The PDK used here is IHP SG13G2 with a modified .lib file: the timing, capacitance and power values were changed, while the .lef, .gds and wire RC files are unchanged. All results below are for the modified .lib, and differ from what the original PDK gives.

File: src/rtl/rf_pkg.sv
// Shared defaults and source encoding for the register-file writeback arbiter.
package rf_pkg;

  localparam int unsigned RF_WIDTH  = 32;
  localparam int unsigned RF_ADDR_W = 5;

  localparam logic SRC_A = 1'b0;
  localparam logic SRC_B = 1'b1;

endpackage

File: src/rtl/regfile_wb_arbiter_if.sv
// Writeback requester handshakes, register-file write port and pending vector.
interface regfile_wb_arbiter_if
  import rf_pkg::*;
#(
  parameter int unsigned WIDTH  = RF_WIDTH,
  parameter int unsigned ADDR_W = RF_ADDR_W
);

  logic                     a_valid;
  logic                     a_ready;
  logic [ADDR_W-1:0]        a_rd;
  logic [WIDTH-1:0]         a_data;
  logic                     b_valid;
  logic                     b_ready;
  logic [ADDR_W-1:0]        b_rd;
  logic [WIDTH-1:0]         b_data;
  logic                     reg_write;
  logic [ADDR_W-1:0]        wr_addr;
  logic [WIDTH-1:0]         wr_data;
  logic                     grant_src;
  logic [(1<<ADDR_W)-1:0]   pending;

  modport master (
    output a_valid, a_rd, a_data, b_valid, b_rd, b_data,
    input  a_ready, b_ready, reg_write, wr_addr, wr_data, grant_src, pending
  );

  modport slave (
    input  a_valid, a_rd, a_data, b_valid, b_rd, b_data,
    output a_ready, b_ready, reg_write, wr_addr, wr_data, grant_src, pending
  );

endinterface

File: src/rtl/wb_slot.sv
// One-entry writeback holding slot; writes to register 0 are accepted and dropped.
module wb_slot #(
  parameter int unsigned WIDTH  = 32,
  parameter int unsigned ADDR_W = 5
) (
  input  logic              clk,
  input  logic              rst,
  input  logic              in_valid,
  input  logic [ADDR_W-1:0] in_rd,
  input  logic [WIDTH-1:0]  in_data,
  input  logic              drain,
  output logic              ready_c,
  output logic              fill_c,
  output logic              hv,
  output logic [ADDR_W-1:0] hrd,
  output logic [WIDTH-1:0]  hdata
);

  assign ready_c = !rst && (!hv || drain);
  assign fill_c  = in_valid && ready_c && (in_rd != '0);

  // A simultaneous accept takes precedence over the drain so the slot streams.
  always_ff @(posedge clk) begin
    if (rst) begin
      hv    <= 1'b0;
      hrd   <= '0;
      hdata <= '0;
    end else if (in_valid && ready_c) begin
      hv    <= (in_rd != '0);
      hrd   <= in_rd;
      hdata <= in_data;
    end else if (drain) begin
      hv    <= 1'b0;
    end
  end

endmodule

File: src/rtl/regfile_wb_arbiter.sv
// Shares the register-file write port between the ALU (A) and load (B) writeback paths.
module regfile_wb_arbiter
  import rf_pkg::*;
#(
  parameter int unsigned WIDTH      = RF_WIDTH,
  parameter int unsigned ADDR_W     = RF_ADDR_W,
  parameter int unsigned STARVE_MAX = 3
) (
  input  logic                 clk,
  input  logic                 rst,
  regfile_wb_arbiter_if.slave  bus
);

  localparam int unsigned NREG = 1 << ADDR_W;
  localparam int unsigned SW   = $clog2(STARVE_MAX + 1);

  logic              hv_a, hv_b, fill_a, fill_b, ready_a, ready_b;
  logic [ADDR_W-1:0] hrd_a, hrd_b;
  logic [WIDTH-1:0]  hdata_a, hdata_b;
  logic              sel_a_c, sel_b_c;
  logic              age;
  logic [SW-1:0]     starve;
  logic [NREG-1:0]   pending_c;
  logic              reg_write, grant_src;
  logic [ADDR_W-1:0] wr_addr;
  logic [WIDTH-1:0]  wr_data;

  wb_slot #(.WIDTH(WIDTH), .ADDR_W(ADDR_W)) u_slot_a (
    .clk(clk), .rst(rst), .in_valid(bus.a_valid), .in_rd(bus.a_rd), .in_data(bus.a_data),
    .drain(sel_a_c), .ready_c(ready_a), .fill_c(fill_a), .hv(hv_a), .hrd(hrd_a), .hdata(hdata_a)
  );

  wb_slot #(.WIDTH(WIDTH), .ADDR_W(ADDR_W)) u_slot_b (
    .clk(clk), .rst(rst), .in_valid(bus.b_valid), .in_rd(bus.b_rd), .in_data(bus.b_data),
    .drain(sel_b_c), .ready_c(ready_b), .fill_c(fill_b), .hv(hv_b), .hrd(hrd_b), .hdata(hdata_b)
  );

  // Same destination keeps program order; otherwise loads win unless A has starved.
  always_comb begin
    sel_a_c = 1'b0;
    sel_b_c = 1'b0;
    if (hv_a && hv_b) begin
      if (hrd_a == hrd_b)                    sel_b_c = age;
      else if (starve == SW'(STARVE_MAX))    sel_b_c = 1'b0;
      else                                   sel_b_c = 1'b1;
      sel_a_c = !sel_b_c;
    end else begin
      sel_a_c = hv_a;
      sel_b_c = hv_b;
    end
  end

  // A fill makes that slot the newer one; a joint fill leaves B older.
  always_ff @(posedge clk) begin
    if (rst)         age <= 1'b0;
    else if (fill_a) age <= 1'b1;
    else if (fill_b) age <= 1'b0;
  end

  always_ff @(posedge clk) begin
    if (rst || !hv_a || sel_a_c)            starve <= '0;
    else if (starve != SW'(STARVE_MAX))     starve <= starve + SW'(1);
  end

  // Address and data hold their last values across idle cycles.
  always_ff @(posedge clk) begin
    if (rst) begin
      reg_write <= 1'b0;
      wr_addr   <= '0;
      wr_data   <= '0;
      grant_src <= SRC_A;
    end else if (sel_a_c || sel_b_c) begin
      reg_write <= 1'b1;
      wr_addr   <= sel_b_c ? hrd_b : hrd_a;
      wr_data   <= sel_b_c ? hdata_b : hdata_a;
      grant_src <= sel_b_c ? SRC_B : SRC_A;
    end else begin
      reg_write <= 1'b0;
    end
  end

  always_comb begin
    pending_c = '0;
    if (hv_a) pending_c[hrd_a] = 1'b1;
    if (hv_b) pending_c[hrd_b] = 1'b1;
  end

  assign bus.a_ready   = ready_a;
  assign bus.b_ready   = ready_b;
  assign bus.reg_write = reg_write;
  assign bus.wr_addr   = wr_addr;
  assign bus.wr_data   = wr_data;
  assign bus.grant_src = grant_src;
  assign bus.pending   = pending_c;

endmodule

File: src/flat_wrapper.sv
// flat-port wrapper written by rule: the top's interface ports become plain ports
module regfile_wb_arbiter_flat import rf_pkg::*;
#(
  parameter int unsigned WIDTH      = RF_WIDTH,
  parameter int unsigned ADDR_W     = RF_ADDR_W,
  parameter int unsigned STARVE_MAX = 3
)
  (clk, rst, bus_a_valid, bus_a_rd, bus_a_data, bus_b_valid, bus_b_rd, bus_b_data, bus_a_ready, bus_b_ready, bus_reg_write, bus_wr_addr, bus_wr_data, bus_grant_src, bus_pending);
  regfile_wb_arbiter_if #(.WIDTH(WIDTH), .ADDR_W(ADDR_W)) bus_i ();
  input  logic clk;
  input  logic rst;
  input wire logic [$bits(bus_i.a_valid)-1:0] bus_a_valid;
  input wire logic [$bits(bus_i.a_rd)-1:0] bus_a_rd;
  input wire logic [$bits(bus_i.a_data)-1:0] bus_a_data;
  input wire logic [$bits(bus_i.b_valid)-1:0] bus_b_valid;
  input wire logic [$bits(bus_i.b_rd)-1:0] bus_b_rd;
  input wire logic [$bits(bus_i.b_data)-1:0] bus_b_data;
  output wire logic [$bits(bus_i.a_ready)-1:0] bus_a_ready;
  output wire logic [$bits(bus_i.b_ready)-1:0] bus_b_ready;
  output wire logic [$bits(bus_i.reg_write)-1:0] bus_reg_write;
  output wire logic [$bits(bus_i.wr_addr)-1:0] bus_wr_addr;
  output wire logic [$bits(bus_i.wr_data)-1:0] bus_wr_data;
  output wire logic [$bits(bus_i.grant_src)-1:0] bus_grant_src;
  output wire logic [$bits(bus_i.pending)-1:0] bus_pending;
  assign bus_i.a_valid = bus_a_valid;
  assign bus_i.a_rd = bus_a_rd;
  assign bus_i.a_data = bus_a_data;
  assign bus_i.b_valid = bus_b_valid;
  assign bus_i.b_rd = bus_b_rd;
  assign bus_i.b_data = bus_b_data;
  assign bus_a_ready = bus_i.a_ready;
  assign bus_b_ready = bus_i.b_ready;
  assign bus_reg_write = bus_i.reg_write;
  assign bus_wr_addr = bus_i.wr_addr;
  assign bus_wr_data = bus_i.wr_data;
  assign bus_grant_src = bus_i.grant_src;
  assign bus_pending = bus_i.pending;
  regfile_wb_arbiter #(.WIDTH(WIDTH), .ADDR_W(ADDR_W), .STARVE_MAX(STARVE_MAX)) u_core (.clk(clk), .rst(rst), .bus(bus_i));
endmodule
File: config.mk
export PLATFORM = ihp-sg13g2
export DESIGN_NAME = regfile_wb_arbiter_flat
export DESIGN_NICKNAME = d
export VERILOG_FILES = /design/src/rtl/rf_pkg.sv /design/src/rtl/regfile_wb_arbiter_if.sv /design/src/rtl/wb_slot.sv /design/src/rtl/regfile_wb_arbiter.sv /design/src/flat_wrapper.sv
export SDC_FILE = /design/constraint.sdc
export NUM_CORES = 1
export LEC_CHECK = 0
export BUFFER_PORTS_ARGS = -buffer_cell sg13g2_buf_2
export CAP_MARGIN = 20
export CORE_ASPECT_RATIO = 0.9
export CORE_MARGIN = 20
export CORE_UTILIZATION = 55
export CTS_BUF_LIST = sg13g2_buf_4 sg13g2_buf_8 sg13g2_buf_16
export DETAILED_ROUTE_END_ITERATION = 8
export GPL_ROUTABILITY_DRIVEN = 0
export LIB_FILES = /design/modified/sg13g2_stdcell_typ_1p20V_25C.lib
export PLACE_DENSITY = 0.82
export SYNTH_ARGS = -nofsm -noshare
export SYNTH_HDL_FRONTEND = slang
export SYNTH_HIERARCHICAL = 1
export SYNTH_SLANG_ARGS = --single-unit
export TNS_END_PERCENT = 30
File: constraint.sdc
create_clock -name clk -period 2.41 [get_ports clk]
set_input_delay 0.482 -clock clk [delete_from_list [all_inputs] [get_ports clk]]
set_output_delay 0.482 -clock clk [all_outputs]
set_load 0.01 [all_outputs]
File: ihp-sg13g2_excerpts/config.mk
# From ihp-sg13g2/config.mk (excerpt)
# A value set with ?= is a default, which the design's own settings replace.
export DONT_USE_CELLS += \
sg13g2_lgcp_1 \
sg13g2_sighold \
sg13g2_slgcp_1 \
sg13g2_dfrbp_2
export IO_PLACER_V ?= Metal2
export IO_PLACER_H ?= Metal3
export MIN_ROUTING_LAYER    ?= Metal2
export MAX_ROUTING_LAYER    ?= Metal5
File: ihp-sg13g2_excerpts/tech.lef
# From ihp-sg13g2/lef/sg13g2_tech.lef (excerpt)
LAYER Metal1
  TYPE ROUTING ;
  DIRECTION HORIZONTAL ;
  PITCH 0.42 ;
  WIDTH 0.16 ;
END Metal1
LAYER Metal2
  TYPE ROUTING ;
  DIRECTION VERTICAL ;
  PITCH 0.48 ;
  WIDTH 0.20 ;
END Metal2
LAYER Metal3
  TYPE ROUTING ;
  DIRECTION HORIZONTAL ;
  PITCH 0.42 ;
  WIDTH 0.20 ;
END Metal3
LAYER Metal4
  TYPE ROUTING ;
  DIRECTION VERTICAL ;
  PITCH 0.48 ;
  WIDTH 0.20 ;
END Metal4
LAYER Metal5
  TYPE ROUTING ;
  DIRECTION HORIZONTAL ;
  PITCH 0.42 ;
  WIDTH 0.20 ;
END Metal5
# From ihp-sg13g2/lef/sg13g2_stdcell.lef (excerpt)
SITE CoreSite
  CLASS CORE ;
  SIZE 0.48 BY 3.78 ;
END CoreSite
File: ihp-sg13g2_excerpts/setRC.tcl
# From ihp-sg13g2/setRC.tcl (excerpt)
# Resistance in kohm and capacitance in pF, per um of wire. Final timing uses extracted values instead.
set_layer_rc -layer Metal2 -resistance 2.53519E-03 -capacitance 1.69121E-04
set_layer_rc -layer Metal3 -resistance 1.54329E-03 -capacitance 1.82832E-04
set_layer_rc -layer Metal4 -resistance 6.31424E-04 -capacitance 1.66454E-04
set_layer_rc -layer Metal5 -resistance 6.84051E-04 -capacitance 8.57431E-05
set_wire_rc -signal -resistance 2.07259E-03 -capacitance 1.73072E-04
set_wire_rc -clock -resistance 2.48603E-03 -capacitance 1.44812E-04
File: ihp-sg13g2_excerpts/modified/cells.lib
/* modified .lib: these are not the original PDK's values */
/* An excerpt, not the whole library; the values are the modified ones that the flow read. It holds,
   for a selection of cell families, the type with the most instances after synthesis of the first
   run. It also covers part of the worst setup path after synthesis of the first run. Delay tables
   are given for some arcs of that path, cut to the rows and columns near its slews and loads. Of an
   arc's conditions, only those that set its delay on the path are kept. Further tables are
   examples, with their first few index points only. Other cells, attributes and tables are omitted.
   */
/* /design/modified/sg13g2_stdcell_typ_1p20V_25C.lib (modified) */
library (sg13g2_stdcell_typ_1p20V_25C) {
  delay_model : table_lookup;
  capacitive_load_unit (1,pf);
  leakage_power_unit : "1pW";
  time_unit : "1ns";
  voltage_unit : "1V";
  nom_voltage : 1.2;
  power_lut_template (POWER_7x7ds1) {
    variable_1 : input_transition_time;
    variable_2 : total_output_net_capacitance;
  }
  lu_table_template (TIMING_DELAY_7x7ds1) {
    variable_1 : input_net_transition;
    variable_2 : total_output_net_capacitance;
  }
  power_lut_template (passive_POWER_7x1ds1) {
    variable_1 : input_transition_time;
  }
  cell (sg13g2_a21o_1) {
    area : 12.7008;
    pin (X) {
      direction : "output";
      function : "((A1*A2)+B1)";
      timing () {
        related_pin : "A1";
        timing_sense : positive_unate;
        timing_type : combinational;
        when : "!B1";
        cell_rise (TIMING_DELAY_7x7ds1) {
          index_1 ("0.0186, 0.0966, 0.174");
          index_2 ("0.001, 0.0234");
          values ( \
            "0.0977301, 0.183267", \
            "0.141138, 0.226825", \
            "0.171901, 0.258947" \
          );
        }
      }
    }
    pin (A1) {
      direction : "input";
      capacitance : 0.002473;
      rise_capacitance : 0.00246608;
      fall_capacitance : 0.00247992;
    }
    pin (A2) {
      direction : "input";
      capacitance : 0.00255468;
      rise_capacitance : 0.00259476;
      fall_capacitance : 0.00251458;
    }
    pin (B1) {
      direction : "input";
      capacitance : 0.00239478;
      rise_capacitance : 0.00245332;
      fall_capacitance : 0.00233625;
    }
  }
  cell (sg13g2_a221oi_1) {
    area : 14.5152;
    cell_leakage_power : 112.078;
    pin (Y) {
      direction : "output";
      function : "!((A1*A2)+(B1*B2)+C1)";
    }
    pin (A1) {
      direction : "input";
      capacitance : 0.00269956;
      rise_capacitance : 0.00267654;
      fall_capacitance : 0.00272258;
    }
    pin (A2) {
      direction : "input";
      capacitance : 0.00273225;
      rise_capacitance : 0.00277619;
      fall_capacitance : 0.00268831;
    }
    pin (B1) {
      direction : "input";
      capacitance : 0.00266132;
      rise_capacitance : 0.00265375;
      fall_capacitance : 0.00266889;
    }
    pin (B2) {
      direction : "input";
      capacitance : 0.00274874;
      rise_capacitance : 0.00280758;
      fall_capacitance : 0.00268991;
    }
    pin (C1) {
      direction : "input";
      capacitance : 0.00259887;
      rise_capacitance : 0.00266937;
      fall_capacitance : 0.00252837;
    }
  }
  cell (sg13g2_and2_1) {
    area : 9.072;
    cell_leakage_power : 123.849;
    pin (X) {
      direction : "output";
      function : "(A*B)";
      timing () {
        related_pin : "A";
        timing_sense : positive_unate;
        timing_type : combinational;
        cell_rise (TIMING_DELAY_7x7ds1) {
          index_1 ("0.0186, 0.0966, 0.174");
          index_2 ("0.001, 0.0234");
          values ( \
            "0.0689494, 0.140485", \
            "0.102427, 0.174975", \
            "0.124395, 0.197803" \
          );
        }
      }
    }
    pin (A) {
      direction : "input";
      capacitance : 0.00244086;
      rise_capacitance : 0.0024426;
      fall_capacitance : 0.00243911;
    }
    pin (B) {
      direction : "input";
      capacitance : 0.00243468;
      rise_capacitance : 0.00248592;
      fall_capacitance : 0.00238343;
    }
  }
  cell (sg13g2_buf_8) {
    area : 23.5872;
    cell_leakage_power : 720.398;
    pin (X) {
      direction : "output";
      function : "A";
      timing () {
        related_pin : "A";
        timing_sense : positive_unate;
        timing_type : combinational;
        cell_fall (TIMING_DELAY_7x7ds1) {
          index_1 ("0.0186, 0.0966");
          index_2 ("0.001, 0.1872");
          values ( \
            "0.0643016, 0.131156", \
            "0.102202, 0.17029" \
          );
        }
      }
    }
    pin (A) {
      direction : "input";
      capacitance : 0.00676697;
      rise_capacitance : 0.00687999;
      fall_capacitance : 0.00665395;
    }
  }
  cell (sg13g2_dfrbpq_1) {
    area : 48.9888;
    cell_leakage_power : 321.625;
    pin (Q) {
      direction : "output";
      function : "IQ";
      timing () {
        related_pin : "CLK";
        timing_sense : non_unate;
        timing_type : rising_edge;
        cell_fall (TIMING_DELAY_7x7ds1) {
          index_1 ("0.0186, 0.0966, 0.174");
          index_2 ("0.001, 0.0234");
          values ( \
            "0.214456, 0.290674", \
            "0.266733, 0.343126", \
            "0.301876, 0.378229" \
          );
        }
      }
    }
    pin (CLK) {
      direction : "input";
      capacitance : 0.0026312;
      rise_capacitance : 0.00282088;
      fall_capacitance : 0.00240989;
      internal_power () {
        rise_power (passive_POWER_7x1ds1) {
          index_1 ("0.0186, 0.0966");
          values ( \
            "0.0118201, 0.0114067" \
          );
        }
      }
    }
    pin (D) {
      direction : "input";
      capacitance : 0.00134864;
      rise_capacitance : 0.00133905;
      fall_capacitance : 0.00135823;
    }
    pin (RESET_B) {
      direction : "input";
      capacitance : 0.00483233;
      rise_capacitance : 0.00484176;
      fall_capacitance : 0.00482446;
    }
    ff (IQ,IQN) {
      clear : "RESET_B'";
      clocked_on : "CLK";
      next_state : "D";
    }
  }
  cell (sg13g2_inv_1) {
    area : 5.4432;
    cell_leakage_power : 48.5125;
    pin (Y) {
      direction : "output";
      function : "!(A)";
      timing () {
        related_pin : "A";
        timing_sense : negative_unate;
        timing_type : combinational;
        cell_fall (TIMING_DELAY_7x7ds1) {
          index_1 ("0.0186, 0.0966");
          index_2 ("0.001, 0.0234");
          values ( \
            "0.0302234, 0.109665", \
            "0.06032, 0.179132" \
          );
        }
      }
    }
    pin (A) {
      direction : "input";
      capacitance : 0.00223661;
      rise_capacitance : 0.00227698;
      fall_capacitance : 0.00219625;
    }
  }
  cell (sg13g2_mux2_1) {
    area : 18.144;
    cell_leakage_power : 201.998;
    pin (X) {
      direction : "output";
      function : "(!S*A0)+(S*A1)";
      timing () {
        related_pin : "A0";
        timing_sense : positive_unate;
        timing_type : combinational;
        cell_rise (TIMING_DELAY_7x7ds1) {
          index_1 ("0.0186, 0.0966");
          index_2 ("0.001, 0.0234");
          values ( \
            "0.093315, 0.176728", \
            "0.135262, 0.219067" \
          );
        }
      }
      internal_power () {
        related_pin : "S";
        rise_power (POWER_7x7ds1) {
          index_1 ("0.0186, 0.0966, 0.174");
          index_2 ("0.001, 0.0234");
          values ( \
            "0.0106198, 0.0110651", \
            "0.010513, 0.0109357", \
            "0.0104764, 0.0108163" \
          );
        }
      }
    }
    pin (A0) {
      direction : "input";
      capacitance : 0.00272494;
      rise_capacitance : 0.00276655;
      fall_capacitance : 0.00268332;
    }
    pin (A1) {
      direction : "input";
      capacitance : 0.00282692;
      rise_capacitance : 0.00286836;
      fall_capacitance : 0.00278547;
    }
    pin (S) {
      direction : "input";
      capacitance : 0.0049493;
      rise_capacitance : 0.00499466;
      fall_capacitance : 0.00490395;
    }
  }
  cell (sg13g2_nand2_1) {
    area : 7.2576;
    cell_leakage_power : 77.1833;
    pin (Y) {
      direction : "output";
      function : "!(A*B)";
    }
    pin (A) {
      direction : "input";
      capacitance : 0.00337654;
      rise_capacitance : 0.00342534;
      fall_capacitance : 0.00332774;
    }
    pin (B) {
      direction : "input";
      capacitance : 0.0034844;
      rise_capacitance : 0.00362236;
      fall_capacitance : 0.00334643;
    }
  }
  cell (sg13g2_nand3b_1) {
    area : 12.7008;
    pin (Y) {
      direction : "output";
      function : "!(!A_N*B*C)";
      timing () {
        related_pin : "B";
        timing_sense : negative_unate;
        timing_type : combinational;
        cell_fall (TIMING_DELAY_7x7ds1) {
          index_1 ("0.0186, 0.0966, 0.174");
          index_2 ("0.001, 0.0234, 0.039");
          values ( \
            "0.0522953, 0.178951, 0.265743", \
            "0.0753559, 0.210123, 0.297346", \
            "0.0911548, 0.239047, 0.327878" \
          );
        }
      }
    }
    pin (A_N) {
      direction : "input";
      capacitance : 0.0026004;
      rise_capacitance : 0.00263545;
      fall_capacitance : 0.00256533;
    }
    pin (B) {
      direction : "input";
      capacitance : 0.00347852;
      rise_capacitance : 0.00360218;
      fall_capacitance : 0.00335483;
    }
    pin (C) {
      direction : "input";
      capacitance : 0.00349811;
      rise_capacitance : 0.00364005;
      fall_capacitance : 0.00335618;
    }
  }
  cell (sg13g2_nor2_1) {
    area : 7.2576;
    pin (Y) {
      direction : "output";
      function : "!(A+B)";
      timing () {
        related_pin : "B";
        timing_sense : negative_unate;
        timing_type : combinational;
        cell_fall (TIMING_DELAY_7x7ds1) {
          index_1 ("0.0186, 0.0966");
          index_2 ("0.001, 0.0234, 0.039");
          values ( \
            "0.0344438, 0.115773, 0.169891", \
            "0.0678185, 0.188056, 0.24679" \
          );
        }
      }
    }
    pin (A) {
      direction : "input";
      capacitance : 0.00255417;
      rise_capacitance : 0.00253023;
      fall_capacitance : 0.00257811;
    }
    pin (B) {
      direction : "input";
      capacitance : 0.00245201;
      rise_capacitance : 0.00251393;
      fall_capacitance : 0.00239009;
    }
  }
  cell (sg13g2_nor2b_1) {
    area : 9.072;
    cell_leakage_power : 121.14;
    pin (Y) {
      direction : "output";
      function : "!(A+!B_N)";
      internal_power () {
        related_pin : "B_N";
        rise_power (POWER_7x7ds1) {
          index_1 ("0.0186, 0.0966, 0.174");
          index_2 ("0.001, 0.0234, 0.039");
          values ( \
            "0.00406023, 0.00421588, 0.00420476", \
            "0.00396752, 0.00416674, 0.00425392", \
            "0.00393649, 0.00411947, 0.00412582" \
          );
        }
      }
    }
    pin (A) {
      direction : "input";
      capacitance : 0.00245572;
      rise_capacitance : 0.0025178;
      fall_capacitance : 0.00239365;
    }
    pin (B_N) {
      direction : "input";
      capacitance : 0.00190338;
      rise_capacitance : 0.00192875;
      fall_capacitance : 0.00187802;
    }
  }
  cell (sg13g2_o21ai_1) {
    area : 9.072;
    cell_leakage_power : 70.9184;
    pin (Y) {
      direction : "output";
      function : "!((A1+A2)*B1)";
      timing () {
        related_pin : "A1";
        timing_sense : negative_unate;
        timing_type : combinational;
        cell_rise (TIMING_DELAY_7x7ds1) {
          index_1 ("0.0186, 0.0966");
          index_2 ("0.001, 0.0234, 0.039");
          values ( \
            "0.082215, 0.275061, 0.40711", \
            "0.117278, 0.314919, 0.447317" \
          );
        }
      }
    }
    pin (A1) {
      direction : "input";
      capacitance : 0.00310183;
      rise_capacitance : 0.00318705;
      fall_capacitance : 0.00301661;
    }
    pin (A2) {
      direction : "input";
      capacitance : 0.00307335;
      rise_capacitance : 0.00324534;
      fall_capacitance : 0.00290137;
    }
    pin (B1) {
      direction : "input";
      capacitance : 0.00295286;
      rise_capacitance : 0.00303565;
      fall_capacitance : 0.00287007;
    }
  }
  cell (sg13g2_or2_1) {
    area : 9.072;
    cell_leakage_power : 78.1286;
    pin (X) {
      direction : "output";
      function : "(A+B)";
      timing () {
        related_pin : "A";
        timing_sense : positive_unate;
        timing_type : combinational;
        cell_rise (TIMING_DELAY_7x7ds1) {
          index_1 ("0.0186, 0.0966");
          index_2 ("0.001, 0.0234");
          values ( \
            "0.0653854, 0.141916", \
            "0.108495, 0.185632" \
          );
        }
      }
    }
    pin (A) {
      direction : "input";
      capacitance : 0.00202437;
      rise_capacitance : 0.00201663;
      fall_capacitance : 0.00203212;
    }
    pin (B) {
      direction : "input";
      capacitance : 0.00188364;
      rise_capacitance : 0.00192615;
      fall_capacitance : 0.00184112;
    }
  }
  cell (sg13g2_tiehi) {
    area : 7.2576;
    cell_leakage_power : 49.9368;
    pin (L_HI) {
      direction : "output";
      function : "1";
    }
  }
  cell (sg13g2_xor2_1) {
    area : 14.5152;
    cell_leakage_power : 99.8012;
    pin (X) {
      direction : "output";
      function : "(A^B)";
      timing () {
        related_pin : "A";
        timing_sense : positive_unate;
        timing_type : combinational;
        when : "!B";
        cell_fall (TIMING_DELAY_7x7ds1) {
          index_1 ("0.0186, 0.0966");
          index_2 ("0.001, 0.0234");
          values ( \
            "0.0981757, 0.167093", \
            "0.130572, 0.200624" \
          );
        }
      }
    }
    pin (A) {
      direction : "input";
      capacitance : 0.00557291;
      rise_capacitance : 0.00563924;
      fall_capacitance : 0.00550657;
    }
    pin (B) {
      direction : "input";
      capacitance : 0.00498154;
      rise_capacitance : 0.00506027;
      fall_capacitance : 0.00490282;
    }
  }
}
The following results are with the modified .lib, not the original.
Yosys cells after proc, flatten, opt, wreduce, memory -nomap -nowiden
Cells that the tools add are included.
{"block": "totals", "elab_cells": 65, "in_bits": 78, "ff_bits": 118, "out_inout_bits": 73}
{"block": "op_classes", "addsub": 1, "eq_ne": 3, "bitwise": 1, "order_cmp": 4, "mux": 21, "reduce_logical": 23}
{"op": "$mux W32", "count": 3}
{"op": "$or A32 B32 Y32", "count": 1}
{"op": "$mux W1", "count": 15}
{"op": "$lt A5 B6 Y1 const B", "count": 2}
{"op": "$demux W1 S5", "count": 2}
{"op": "$ge A5 B1 Y1 const B", "count": 2}
{"op": "$reduce_bool A5 Y1", "count": 2}
{"op": "$logic_and A1 B1 Y1", "count": 9}
{"op": "$reduce_bool A2 Y1", "count": 3}
{"op": "$eq A5 B5 Y1", "count": 1}
{"op": "$logic_or A1 B1 Y1", "count": 5}
{"op": "$mux W5", "count": 1}
{"op": "$logic_not A1 Y1", "count": 4}
{"op": "$add A2 B1 Y2 const B", "count": 1}
{"op": "$eq A2 B2 Y1 const B", "count": 1}
{"op": "$ne A2 B2 Y1 const B", "count": 1}

Logic depth before layout (Yosys ltp)
Gate-level depths: netlist of the first run.
{"block": "logic_depth", "ltp_word": 11, "mapped_depth": 16, "mapped_depth_nobuf": 10}

Hierarchy
The synthesis of the first run kept the hierarchy.
{"mod": "wb_slot", "n_inst": 2, "seq_area_each_um2": 1861.6, "cells_each": 132, "area_each_um2": 3075.4}
{"mod": "regfile_wb_arbiter", "n_inst": 1, "seq_area_each_um2": 2057.5, "cells_each": 353, "area_each_um2": 5014.5}

Worst setup path after synthesis of the first run
Ideal clock, no wire load.
{"block": "synth_timing", "path_type": "reg2reg", "startpoint": "reg u_core.u_slot_b.hrd[4]", "endpoint": "reg u_core.age", "synth_period_minus_slack_ns": 2.017, "n_path_buf": 6, "path_stages_with_launch": 17, "setup_time_ns": 0.176, "t_arrival_ns": 1.841, "required_ns": 2.234, "slack_ns": 0.393, "path_cell_list": "dfrbpq_1 > buf_16 > xor2_1 > nor3_2 > a21o_2 > buf_8 > a21o_1 > buf_8 > buf_8 > nand2b_1 > nand3b_1 > buf_4 > buf_8 > a21oi_1 > inv_1 > a21oi_1 > nor2_1"}
{"block": "synth_via", "elab_cells_between_ends": 16, "cone_classes": "eq/ne: 1; mux: 5; reduce/logical: 10"}
{"item": "from (decl)", "line_no": "wb_slot.sv:15", "source": "output logic [ADDR_W-1:0] hrd,"}
{"item": "from (signal assigned)", "line_no": "wb_slot.sv:30", "source": "hrd <= in_rd;"}
{"item": "$eq A5 B5 Y1", "line_no": "regfile_wb_arbiter.sv:43", "source": "if (hrd_a == hrd_b) sel_b_c = age;"}
{"item": "$mux W1", "line_no": "regfile_wb_arbiter.sv:43"}
{"item": "$mux W1 (2 in series)", "line_no": "regfile_wb_arbiter.sv:42", "source": "if (hv_a && hv_b) begin"}
{"item": "named net u_core.sel_b_c", "line_no": "regfile_wb_arbiter.sv:20", "source": "logic sel_a_c, sel_b_c;"}
{"item": "$logic_or A1 B1 Y1", "line_no": "wb_slot.sv:19", "source": "assign ready_c = !rst && (!hv || drain);"}
{"item": "$logic_and A1 B1 Y1", "line_no": "wb_slot.sv:19"}
{"item": "$logic_and A1 B1 Y1 (2 in series)", "line_no": "wb_slot.sv:20", "source": "assign fill_c = in_valid && ready_c && (in_rd != '0);"}
{"item": "named net u_core.fill_b", "line_no": "regfile_wb_arbiter.sv:17", "source": "logic hv_a, hv_b, fill_a, fill_b, ready_a, ready_b;"}
{"item": "$reduce_bool A2 Y1 (no source line)"}
{"item": "to (signal assigned)", "line_no": "regfile_wb_arbiter.sv:55", "source": "if (rst) age <= 1'b0;"}
{"item": "to (signal assigned)", "line_no": "regfile_wb_arbiter.sv:56", "source": "else if (fill_a) age <= 1'b1;"}
{"item": "to (signal assigned)", "line_no": "regfile_wb_arbiter.sv:57", "source": "else if (fill_b) age <= 1'b0;"}
{"item": "to (decl)", "line_no": "regfile_wb_arbiter.sv:21", "source": "logic age;"}
The timed path passes the listed nets, and every way through them passes these cells. The select of a mux whose other input is x is not followed.
A chain may end at the register's enable or synchronous reset.

Worst setup path after layout of the first run
{"block": "layout_timing", "startpoint": "reg u_core.u_slot_a.hrd[2]", "endpoint": "out bus_a_ready"}
{"block": "layout_via", "elab_chain_cells": 7}
{"item": "from (decl)", "line_no": "wb_slot.sv:15"}
{"item": "from (signal assigned)", "line_no": "wb_slot.sv:30"}
{"item": "$eq A5 B5 Y1", "line_no": "regfile_wb_arbiter.sv:43"}
{"item": "$mux W1", "line_no": "regfile_wb_arbiter.sv:43"}
{"item": "$mux W1", "line_no": "regfile_wb_arbiter.sv:42"}
{"item": "$logic_not A1 Y1", "line_no": "regfile_wb_arbiter.sv:46", "source": "sel_a_c = !sel_b_c;"}
{"item": "$mux W1", "line_no": "regfile_wb_arbiter.sv:42"}
{"item": "$logic_or A1 B1 Y1", "line_no": "wb_slot.sv:19"}
{"item": "$logic_and A1 B1 Y1", "line_no": "wb_slot.sv:19"}
{"item": "to (decl)", "line_no": "flat_wrapper.sv:18", "source": "output wire logic [$bits(bus_i.a_ready)-1:0] bus_a_ready;"}
Every way passes these cells. The select of a mux whose other input is x is not followed.

Cells and area after synthesis of the first run, for the excerpt's cell types
{"cell_type": "dfrbpq_1", "count": 118, "area_um2": 5780.7}
{"cell_type": "inv_1", "count": 92, "area_um2": 500.8}
{"cell_type": "nor2b_1", "count": 78, "area_um2": 707.6}
{"cell_type": "mux2_1", "count": 74, "area_um2": 1342.7}
{"cell_type": "o21ai_1", "count": 57, "area_um2": 517.1}
{"cell_type": "a221oi_1", "count": 37, "area_um2": 537.1}
{"cell_type": "nand2_1", "count": 20, "area_um2": 145.2}
{"cell_type": "buf_8", "count": 16, "area_um2": 377.4}
{"cell_type": "nor2_1", "count": 16, "area_um2": 116.1}
{"cell_type": "xor2_1", "count": 5, "area_um2": 72.6}
{"cell_type": "and2_1", "count": 5, "area_um2": 45.4}
{"cell_type": "tiehi", "count": 3, "area_um2": 21.8}
{"cell_type": "a21o_1", "count": 2, "area_um2": 25.4}
{"cell_type": "nand3b_1", "count": 2, "area_um2": 25.4}
{"cell_type": "or2_1", "count": 2, "area_um2": 18.1}
{"cell_type": "other types (15)", "count": 90, "area_um2": 932.1}
{"cell_type": "all cells", "count": 617, "area_um2": 11165.4}

Slew, load and delay along the worst setup path after synthesis of the first run
Ideal clock, no wire load.
{"block": "synth_launch", "path_type": "reg2reg", "launch_clk_at_ns": 0.0000}
{"cell_type": "dfrbpq_1", "arc": "CLK to Q", "edges": "rise to fall", "in_slew_ns": 0.0000, "load_cap_pF": 0.0151, "cell_delay_ns": 0.2500, "t_out_ns": 0.2500}
{"cell_type": "buf_16", "arc": "A to X", "edges": "fall to fall", "in_slew_ns": 0.0764, "load_cap_pF": 0.0321, "cell_delay_ns": 0.0981, "t_out_ns": 0.3481}
{"cell_type": "xor2_1", "arc": "A to X", "edges": "fall to fall", "in_slew_ns": 0.0244, "load_cap_pF": 0.0049, "cell_delay_ns": 0.1126, "t_out_ns": 0.4607}
{"cell_type": "nor3_2", "arc": "A to Y", "edges": "fall to rise", "in_slew_ns": 0.0559, "load_cap_pF": 0.0078, "cell_delay_ns": 0.1767, "t_out_ns": 0.6374}
{"cell_type": "a21o_2", "arc": "A1 to X", "edges": "rise to rise", "in_slew_ns": 0.1426, "load_cap_pF": 0.0069, "cell_delay_ns": 0.1819, "t_out_ns": 0.8194}
{"cell_type": "buf_8", "arc": "A to X", "edges": "rise to rise", "in_slew_ns": 0.0438, "load_cap_pF": 0.0197, "cell_delay_ns": 0.0769, "t_out_ns": 0.8963}
{"cell_type": "a21o_1", "arc": "A1 to X", "edges": "rise to rise", "in_slew_ns": 0.0250, "load_cap_pF": 0.0069, "cell_delay_ns": 0.1238, "t_out_ns": 1.0200}
{"cell_type": "buf_8", "arc": "A to X", "edges": "rise to rise", "in_slew_ns": 0.0544, "load_cap_pF": 0.0373, "cell_delay_ns": 0.0893, "t_out_ns": 1.1093}
{"cell_type": "buf_8", "arc": "A to X", "edges": "rise to rise", "in_slew_ns": 0.0341, "load_cap_pF": 0.0276, "cell_delay_ns": 0.0753, "t_out_ns": 1.1846}
{"cell_type": "nand2b_1", "arc": "A_N to Y", "edges": "rise to rise", "in_slew_ns": 0.0285, "load_cap_pF": 0.0118, "cell_delay_ns": 0.0816, "t_out_ns": 1.2662}
{"cell_type": "nand3b_1", "arc": "B to Y", "edges": "rise to fall", "in_slew_ns": 0.0599, "load_cap_pF": 0.0048, "cell_delay_ns": 0.0869, "t_out_ns": 1.3532}
{"cell_type": "buf_4", "arc": "A to X", "edges": "fall to fall", "in_slew_ns": 0.0660, "load_cap_pF": 0.0525, "cell_delay_ns": 0.1237, "t_out_ns": 1.4768}
{"cell_type": "buf_8", "arc": "A to X", "edges": "fall to fall", "in_slew_ns": 0.0559, "load_cap_pF": 0.0467, "cell_delay_ns": 0.0990, "t_out_ns": 1.5758}
{"cell_type": "a21oi_1", "arc": "B1 to Y", "edges": "fall to rise", "in_slew_ns": 0.0346, "load_cap_pF": 0.0023, "cell_delay_ns": 0.0696, "t_out_ns": 1.6455}
{"cell_type": "inv_1", "arc": "A to Y", "edges": "rise to fall", "in_slew_ns": 0.0590, "load_cap_pF": 0.0027, "cell_delay_ns": 0.0536, "t_out_ns": 1.6990}
{"cell_type": "a21oi_1", "arc": "A2 to Y", "edges": "fall to rise", "in_slew_ns": 0.0349, "load_cap_pF": 0.0025, "cell_delay_ns": 0.0845, "t_out_ns": 1.7835}
{"cell_type": "nor2_1", "arc": "B to Y", "edges": "rise to fall", "in_slew_ns": 0.0680, "load_cap_pF": 0.0014, "cell_delay_ns": 0.0573, "t_out_ns": 1.8408}
{"block": "synth_path_end", "t_arrival_ns": 1.8408, "required_ns": 2.2341, "slack_ns": 0.3933}

The following results are with the modified .lib, not the original.
==> results of run 1 <==
-- through the flow --
| step | instance area, µm² | instances | hold slack (ns) | setup slack (ns) |
|---|---|---|---|---|
| floorplan | 12000 | 732 | 0.3805 | 0.3933 |
| global placement | 13100 | 896 | 0.3969 | 0.4014 |
| detailed placement | 13100 | 896 | 0.3975 | 0.3146 |
| CTS | 14750 | 955 | 0.3622 | 0.05117 |
| global route | 14770 | 956 | 0.3568 | 0.005271 |
| finish | 14770 | 956 | 0.3795 | 0.04656 |
-- what timing repair did --
item                       4_1_cts  5_1_grt
pin swaps                        0        2
setup buffers                    0        1
setup endpoints to repair        1        2
resized for setup                1        4
-- sequential cells by signal (all words and copies together), names as in the netlist, 2 cells and up --
signal / flops
u_core/u_slot_a/hrd: 5
u_core/u_slot_b/hrd: 5
u_core/u_slot_a/hdata: 32
u_core/u_slot_b/hdata: 32
u_core/starve: 2
u_core/bus.wr_data: 32
u_core/bus.wr_addr: 5
-- logic make-up after synthesis --
kind of cell	count (synthesis)	share of synthesized area, %
AOI/OAI and AO/OA	120	11.96
buffers and inverters	137	10.73
other	3	0.1950
and+or+nand+nor	160	12.68
xor gates and xnor gates	5	0.6500
DFF	118	51.77
muxes	74	12.03
-- worst max-delay path, stage by stage (launching register included) --
cell and delay [ns]:
dfrbpq_1 0.36, xor2_1 0.22, nor2_1 0.10, a21o_2 0.22, a21oi_2 0.14, nand2b_1 0.13
nor2b_2 0.25, buf_2 0.13
-- synthesized netlist by cell type, drive strengths merged --
master	instances
a21o	3
a21oi	11
a221oi	37
a22oi	12
and2	5
buf	43
dfrbpq	118
inv	94
mux2	74
nand2	20
nand2b	3
nand3	16
nand3b	2
nand4	2
nor2	16
nor2b	78
nor3	14
nor4	2
o21ai	57
or2	2
tiehi	3
xor2	5
-- cell type report --
| type | instances | area share, % |
|---|---|---|
| repair buffers | 208 | 12.11 |
| flip-flops and latches | 118 | 39.19 |
| clock buffers | 59 | 11.17 |
| tie cells | 118 | 5.799 |
| multi-input cells | 359 | 28.23 |
| inverters | 94 | 3.489 |
-- per-layer routing --
layer / vias to the layer above / GRT usage, % / wire length [µm] / part of all wire [%]
Metal4: 0 / 0.1072 / 1088 / 4.2
Metal3: 216 / 15.48 / 11010 / 42
Metal2: 2523 / 27.10 / 13910 / 53
Metal5: - / 0 / 0 / 0
Metal1: 2713 / - / - / -
-- power breakdown --
group	switching [mW]	total (mW)	internal, mW
registers	0.0671	3.14	3.07
logic	0.288	0.521	0.233
clock network	0.687	2.20	1.52
total	1.04	5.86	4.82
-- path summary, 6_finish.rpt --
check	startpoint	end	slack, ns	cells after the start
max	u_core/u_slot_a/hrd[2]$_SDFFE_PP0P_	bus_a_ready	0.05	7
min	bus_a_data[28]	u_core/u_slot_a/hdata[28]$_SDFFE_PP0P_	0.38	2
max reg2reg	u_core/u_slot_a/hrd[2]$_SDFFE_PP0P_	u_core/u_slot_b/hdata[9]$_SDFFE_PP0P_	0.29	9
min reg2reg	u_core/u_slot_b/hdata[30]$_SDFFE_PP0P_	u_core/bus.wr_data[30]$_SDFFE_PP0P_	0.42	2
==> results_dict.tcl, run 1 <==
set metrics [dict create \
    outcome "finished with violations" \
    violations "max-fanout violations" \
    worstMarginPinSlew_ns 0.5642 \
    syn_avg_cell_area_um2 18.10 \
    drive_gt1_share_pct 23.54 \
    viasPerCell 5.703 \
    drv_slew 0 \
    grt_pass1_wl_mm 39.48 \
    ant_nets 0 \
    timing.fmax_mhz 423.1 \
    holdBufCountCts 0 \
    yosysWarnings 6 \
    multiInputGateArea_mm2 0.004169 \
    drt_iter0_drc 401 \
    rsz0062_at_grt "false" \
    finalClockSkew_ns 0.006827 \
    n_fill_cell 831 \
    hold_viol 0 \
    dr.pass1.iters 5 \
    cp_data_required_time_ns 1.93 \
    clk_path_buf_depth 3 \
    die_y_um 175.2 \
    first_global_vias 5618 \
    ir_drop_v 0.008955 \
    finish.utilization_pct 74.53 \
    post_synth_num_cell_types 30 \
    wl_per_cell_um 27.20 \
    insertion_delay_ns 0.33 \
    numCtsBuffers 49 \
    worstSetupStartpointType "flip-flop" \
    num_vias 5452 \
    most-common-layout-cells "154 x buf_2, 118 x tiehi, 114 x dfrbpq_1" \
    clock-root-buffer "buf_8" \
    nets 1026 \
    clk_pin_slew_ns 0.02 \
    grt_max_degree 17 \
    p_per_area_mw_per_mm2 397.1 \
    cp_max_fo 8 \
    ios 151 \
    setup_viol 0 \
    die_area_mm2 0.03332 \
    antenna_found_initial 0 \
    drc 0 \
    dieWidth_um 190.2 \
    core_mm2 0.01981 \
    overflow 0 \
    cap_violations 0 \
    path_class "flip-flop to output port" \
    timing.final.crit_share_pct 98.07 \
    hold_path.class "input port to flip-flop" \
    synth_top_cell_area_share_pct 51.77 \
    tap_cells 0 \
    arrival_ns 1.88 \
    period_minus_slack_ns 2.363 \
    track_usage_pct 10.34 \
    max_slew_margin_pct 77.50 \
    wl_mm 26.01 \
    row_count 35 \
    start_util_pct 56.36 \
    power_mw 5.864 \
    synth_area_mm2 0.01117 \
    h-tree-depth 5 \
    dp_hpwl_mm 19.82 \
    drv_fanout 1 \
    yosys.area.top_type "dfrbpq_1" \
    layout_commonest_cell "buf_2" \
    clock-sinks 118 \
    synthCells 617 \
    ys_seq_area_share_pct 51.77 \
    areaGrowthSynthToFinish_pct 32.26 \
    cts_tree "done" \
    fin_setup_tns_ns 0 \
    seq_area_mm2 0.005788 \
    p_leak_nw 369.4 \
    ys_ff_latch 118 \
    port-buffer-count 150 \
    num_antenna_cells 0 \
    end_kind "output port" \
    synth_area_leaders "dfrbpq_1 52%, mux2_1 12%, nor2b_1 6.3%" \
]
Note: power is estimated with default switching activity, not from simulation.
==> run 2: changes to the inputs <==
SETUP_SLACK_MARGIN = 0.5   (was default)
The following results are with the modified .lib, not the original.
==> run 2 against run 1 <==
The flow finishes with violations (max-fanout violations, negative setup slack). Critical path type is now flip-flop to flip-flop. Core utilization increased by 4.9 points. Highest routed layer is now Metal5. Largest cell class unchanged. First-iteration DRC count up 37%. Non-clock buffer count is 76 higher.
==> results_dict.tcl, run 2 (same netlist as run 1, synthesis figures left out) <==
set metrics [dict create \
    ir_drop_v 0.005893 \
    worst_path_max_delay_cell "dfrbpq_2" \
    wl_metal2_mm 15.72 \
    h-tree-depth 5 \
    finalInstanceArea_mm2 0.01574 \
    path_class "flip-flop to flip-flop" \
    start_util_pct 56.36 \
    dp_hpwl_mm 19.63 \
    drv_fanout 1 \
    drt_iter0_drc 551 \
    worstSetupStartpointType "flip-flop" \
    cp_max_fo 5 \
    largest_registers "u_core/bus.wr_data (32), u_core/u_slot_a/hdata (32), u_core/u_slot_b/hdata (32)" \
    worstMarginPinSlew_ns 0.5086 \
    cts_tree "done" \
    drive_gt1_share_pct 29.33 \
    cp.buffers_inverters 13 \
    wl_per_cell_um 30.01 \
    ant_nets 0 \
    track_usage_pct 10.96 \
    dr.pass1.iters 5 \
    drc 0 \
    wl_mm 31.00 \
    dp_slack_ns 0.1789 \
    port-buffer-count 150 \
    tap_cells 0 \
    fin_setup_tns_ns -0.08579 \
    most-common-layout-cells "176 x buf_2, 118 x tiehi, 106 x dfrbpq_1" \
    period_minus_slack_ns 2.496 \
    clk_path_buf_depth 3 \
    setup_ws_ns -0.08579 \
    areaGrowthSynthToFinish_pct 40.93 \
    clk_pin_slew_ns 0.02 \
    drv_slew 0 \
    grt_max_degree 17 \
    hold_viol 0 \
    dieWidth_um 190.2 \
    metal4_length_mm 3.390 \
    placed_area_mm2 0.01313 \
    multiInputGateArea_mm2 0.004282 \
    nets 1102 \
    p_per_area_mw_per_mm2 382.1 \
    outcome "finished with violations" \
    crit_family "buffers and inverters" \
    violations "max-fanout violations, negative setup slack" \
    clock-sinks 118 \
    layout_commonest_cell "buf_2" \
    core_mm2 0.01981 \
    die_area_mm2 0.03332 \
    row_count 35 \
    viasPerCell 6.021 \
    end_kind "flip-flop" \
    seq_area_mm2 0.005802 \
    die_y_um 175.2 \
    ios 151 \
    finish.utilization_pct 79.42 \
    n_fill_cell 709 \
    arrival_ns 2.67 \
    timing.fmax_mhz 400.7 \
    setup_viol 1 \
    num_antenna_cells 0 \
    antenna_found_initial 0 \
    first_global_vias 5782 \
    grt_pass1_wl_mm 41.80 \
    metal3_length_mm 11.88 \
    clock-root-buffer "buf_8" \
    numCtsBuffers 49 \
    max_stage_delay_ns 0.28 \
    overflow 0 \
    cap_violations 0 \
    p_leak_nw 348.8 \
    timing.final.crit_share_pct 103.6 \
    num_vias 6220 \
    finalClockSkew_ns 0.008362 \
    hold_path.class "input port to flip-flop" \
    cp_data_required_time_ns 2.59 \
    max_slew_margin_pct 79.72 \
    rsz0062_at_grt "true" \
    path_cells "xor2_1, nor3_2, a21o_2, buf_2, a21oi_2, nand2b_1, buf_1, buf_2, buf_2, buf_1, buf_1, buf_2, buf_2, buf_1, buf_1, buf_1, buf_1, buf_2, a21oi_1, and2_1" \
    crit_top_cell "buf_1" \
    insertion_delay_ns 0.34 \
]
[run 2: power breakdown]
group          switching (mW)  internal (mW)  total (mW)
Sequential             0.0667           3.08        3.14
Combinational           0.345          0.280       0.625
Clock                   0.728           1.52        2.25
[run 2: final timing paths]
kind                                          start                               endpoint  slack (ns)  cells after the start
max             u_core/u_slot_b/hrd[4]$_SDFFE_PP0P_        u_core/u_slot_a/hv$_SDFFE_PP0P_       -0.09                     20
min                                   bus_a_data[3]  u_core/u_slot_a/hdata[3]$_SDFFE_PP0P_        0.38                      2
max reg2reg     u_core/u_slot_b/hrd[4]$_SDFFE_PP0P_        u_core/u_slot_a/hv$_SDFFE_PP0P_       -0.09                     20
min reg2reg  u_core/u_slot_a/hdata[10]$_SDFFE_PP0P_    u_core/bus.wr_data[10]$_SDFFE_PP0P_        0.42                      2
[run 2: timing repair]
item	CTS	global route
gates resized for setup	33	61
hold buffers	0	0
setup buffers	29	46
setup endpoints to repair	139	141
pin swaps	11	20
hold endpoints to repair	0	0
[run 2: stage by stage]
stage	total power, mW	hold WS (ns)	std cells
CTS	5.913	0.3650	987
detailed placement	3.663	0.3994	898
floorplan	3.509	0.3805	732
global route	6.176	0.3561	1033
global placement	3.639	0.3968	898
finish	6.013	0.3760	1033
[run 2: cell type report]
| type | instances | share of cell area [%] |
|---|---|---|
| Tie cell | 118 | 5.442 |
| Timing Repair Buffer | 284 | 16.58 |
| Clock inverter | 1 | 0.03459 |
| Clock buffer | 59 | 10.48 |
| Multi-Input combinational cell | 359 | 27.21 |
| Sequential cell | 118 | 36.87 |
| Inverter | 94 | 3.378 |
[run 2: metal layers]
metal / part of all wire, % / global-route usage [%]
Metal5: 0.065 / 0
Metal4: 11 / 0.6165
Metal3: 38 / 15.67
Metal2: 51 / 29.22
==> run 3: changes to the inputs <==
clock period = 2.3 ns   (was 2.41 ns; I/O delays follow)
The following results are with the modified .lib, not the original.
==> run 3 against run 2 <==
Critical endpoint is now bus_a_ready. Final area grew 1.6%. Global-route usage shrank 0.15 points. Count of clock-buffer cells in the layout unchanged. First-iteration DRC count increased by 19%. Sequential power grew 5%. Hold slack worse by 0.040 ns. Sequential share of layout area is 0.58 points lower. Clock power rose by 5%. The flow finishes with violations (max-fanout violations). Power up 5.7%. Routed wire length rose by 1.4%.
==> results_dict.tcl, run 3 (same netlist as run 1, synthesis figures left out) <==
set metrics [dict create \
    cp_data_required_time_ns 1.84 \
    drc 0 \
    arrival_ns 1.84 \
    end_kind "output port" \
    p_leak_nw 347.4 \
    setup_ws_ns 0.001930 \
    p_per_area_mw_per_mm2 397.6 \
    hold_slack_ns 0.3355 \
    row_count 35 \
    path_cells "xor2_1, nor2_2, a21o_2, buf_1, a21oi_2, nand2b_1, nor2b_2, buf_2" \
    clock-root-buffer "buf_8" \
    first_global_vias 5869 \
    die_y_um 175.2 \
    cts_tree "done" \
    num_vias 6269 \
    port-buffer-count 150 \
    overflow 0 \
    clk_path_buf_depth 3 \
    hold_path.class "input port to flip-flop" \
    cp.buffers_inverters 2 \
    core_mm2 0.01981 \
    rsz0062_at_grt "true" \
    track_usage_pct 10.82 \
    p_sw_share_pct 19.14 \
    grt_pass1_wl_mm 41.14 \
    timing.final.crit_share_pct 99.92 \
    r2r_slack_ns 0.07 \
    violations "max-fanout violations" \
    worstMarginPinSlew_ns 0.5690 \
    internal_power_mw 5.139 \
    max_slew_margin_pct 77.31 \
    start_util_pct 56.36 \
    wl_mm 31.45 \
    drt_iter0_drc 653 \
    path_class "flip-flop to output port" \
    power_mw 6.355 \
    dr.pass1.iters 5 \
    drv_slew 0 \
    max_stage_delay_ns 0.28 \
    combPwrFrac_pct 10.9 \
    numCtsBuffers 49 \
    h-tree-depth 5 \
    outcome "finished with violations" \
    crit_family "simple AND/OR/NAND/NOR gates" \
    num_antenna_cells 0 \
    switchingPower_mw 1.216 \
    timing.fmax_mhz 435.1 \
    dp_slack_ns 0.1610 \
    clock-sinks 118 \
    setup_viol 0 \
    most-common-layout-cells "173 x buf_2, 118 x tiehi, 107 x dfrbpq_1" \
    ir_drop_v 0.003803 \
    drv_fanout 1 \
    cap_violations 0 \
    worstSetupStartpointType "flip-flop" \
    ant_nets 0 \
    ios 151 \
    period_minus_slack_ns 2.298 \
    dieWidth_um 190.2 \
    clk_pin_slew_ns 0.03 \
    drive_gt1_share_pct 30.29 \
    tap_cells 0 \
    nets 1086 \
    finalClockSkew_ns 0.009832 \
    areaGrowthSynthToFinish_pct 43.14 \
    wl_per_cell_um 30.92 \
    layout_commonest_cell "buf_2" \
    grt_max_degree 17 \
    dp_hpwl_mm 19.39 \
    seqPwrFrac_pct 51.8 \
    holdBufCountCts 0 \
    largest_registers "u_core/bus.wr_data (32), u_core/u_slot_a/hdata (32), u_core/u_slot_b/hdata (32)" \
    viasPerCell 6.164 \
    pwr-share-clk_pct 37.3 \
    cp_max_fo 4 \
    worst_path_max_delay_cell "dfrbpq_2" \
    die_area_mm2 0.03332 \
    hold_viol 0 \
    insertion_delay_ns 0.34 \
    antenna_found_initial 0 \
]
==> run 3: worst register-to-register path: cells and delay by family (launching register included) <==
| family | cells | stage delay (ns) |
|---|---|---|
| AOI/OAI and AO/OA | 2 | 0.31 |
| xor gates and xnor gates | 1 | 0.24 |
| buffers and inverters | 7 | 0.64 |
| DFF | 1 | 0.28 |
| muxes | 1 | 0.16 |
| and+or+nand+nor | 3 | 0.41 |
==> run 3: final timing paths <==
path,cells after the start,start,end
hold reg to reg,2,u_core/u_slot_a/hdata[10]$_SDFFE_PP0P_,u_core/bus.wr_data[10]$_SDFFE_PP0P_
hold / removal,2,rst,u_core/age$_SDFFE_PP0P_
setup reg to reg,14,u_core/u_slot_b/hrd[1]$_SDFFE_PP0P_,u_core/u_slot_a/hdata[5]$_SDFFE_PP0P_
setup / recovery,8,u_core/u_slot_b/hrd[1]$_SDFFE_PP0P_,bus_a_ready
==> run 3: per-stage QoR <==
| step | area (µm²) | setup TNS [ns] | std cells | utilization [%] |
|---|---|---|---|---|
| floorplan | 12130 | 0 | 732 | - |
| global placement | 13090 | 0 | 894 | 66.09 |
| detailed placement | 13090 | 0 | 894 | 66.09 |
| CTS | 15200 | 0 | 980 | 76.70 |
| global route | 15980 | -0.1701 | 1017 | 80.67 |
| finish | 15980 | 0 | 1017 | 80.67 |
==> run 3: area by class of cell <==
type / count / area [µm²]
clock inverters: 1 / 5.443
flip-flops and latches: 118 / 5801
fillers: 676 / 3830
multi-input cells: 359 / 4277
tie cells: 118 / 856.4
repair buffers: 268 / 2863
inverters: 94 / 531.6
clock buffers: 59 / 1649
==> run 3: per-layer routing <==
layer	GRT usage (%)	wire, µm
Metal5	0	22
Metal4	0.3485	3139
Metal3	15.74	12290
Metal2	28.72	16000
==> run 3: what timing repair did <==
item | CTS | global route
setup buffers | 26 | 37
setup endpoints to repair | 145 | 144
endpoints found under the hold margin | 0 | 0
pin swaps | 10 | 23
resized for setup | 57 | 79
==> run 3: power groups by stage <==
stage          clock [mW]  sequential [mW]  combinational (mW)
6_report             2.37             3.29               0.693
2_1_floorplan           0             3.30               0.385
5_1_grt              2.49             3.30               0.743
4_1_cts              2.35             3.29               0.572
3_5_place_dp            0             3.31               0.520
3_3_place_gp            0             3.30               0.506
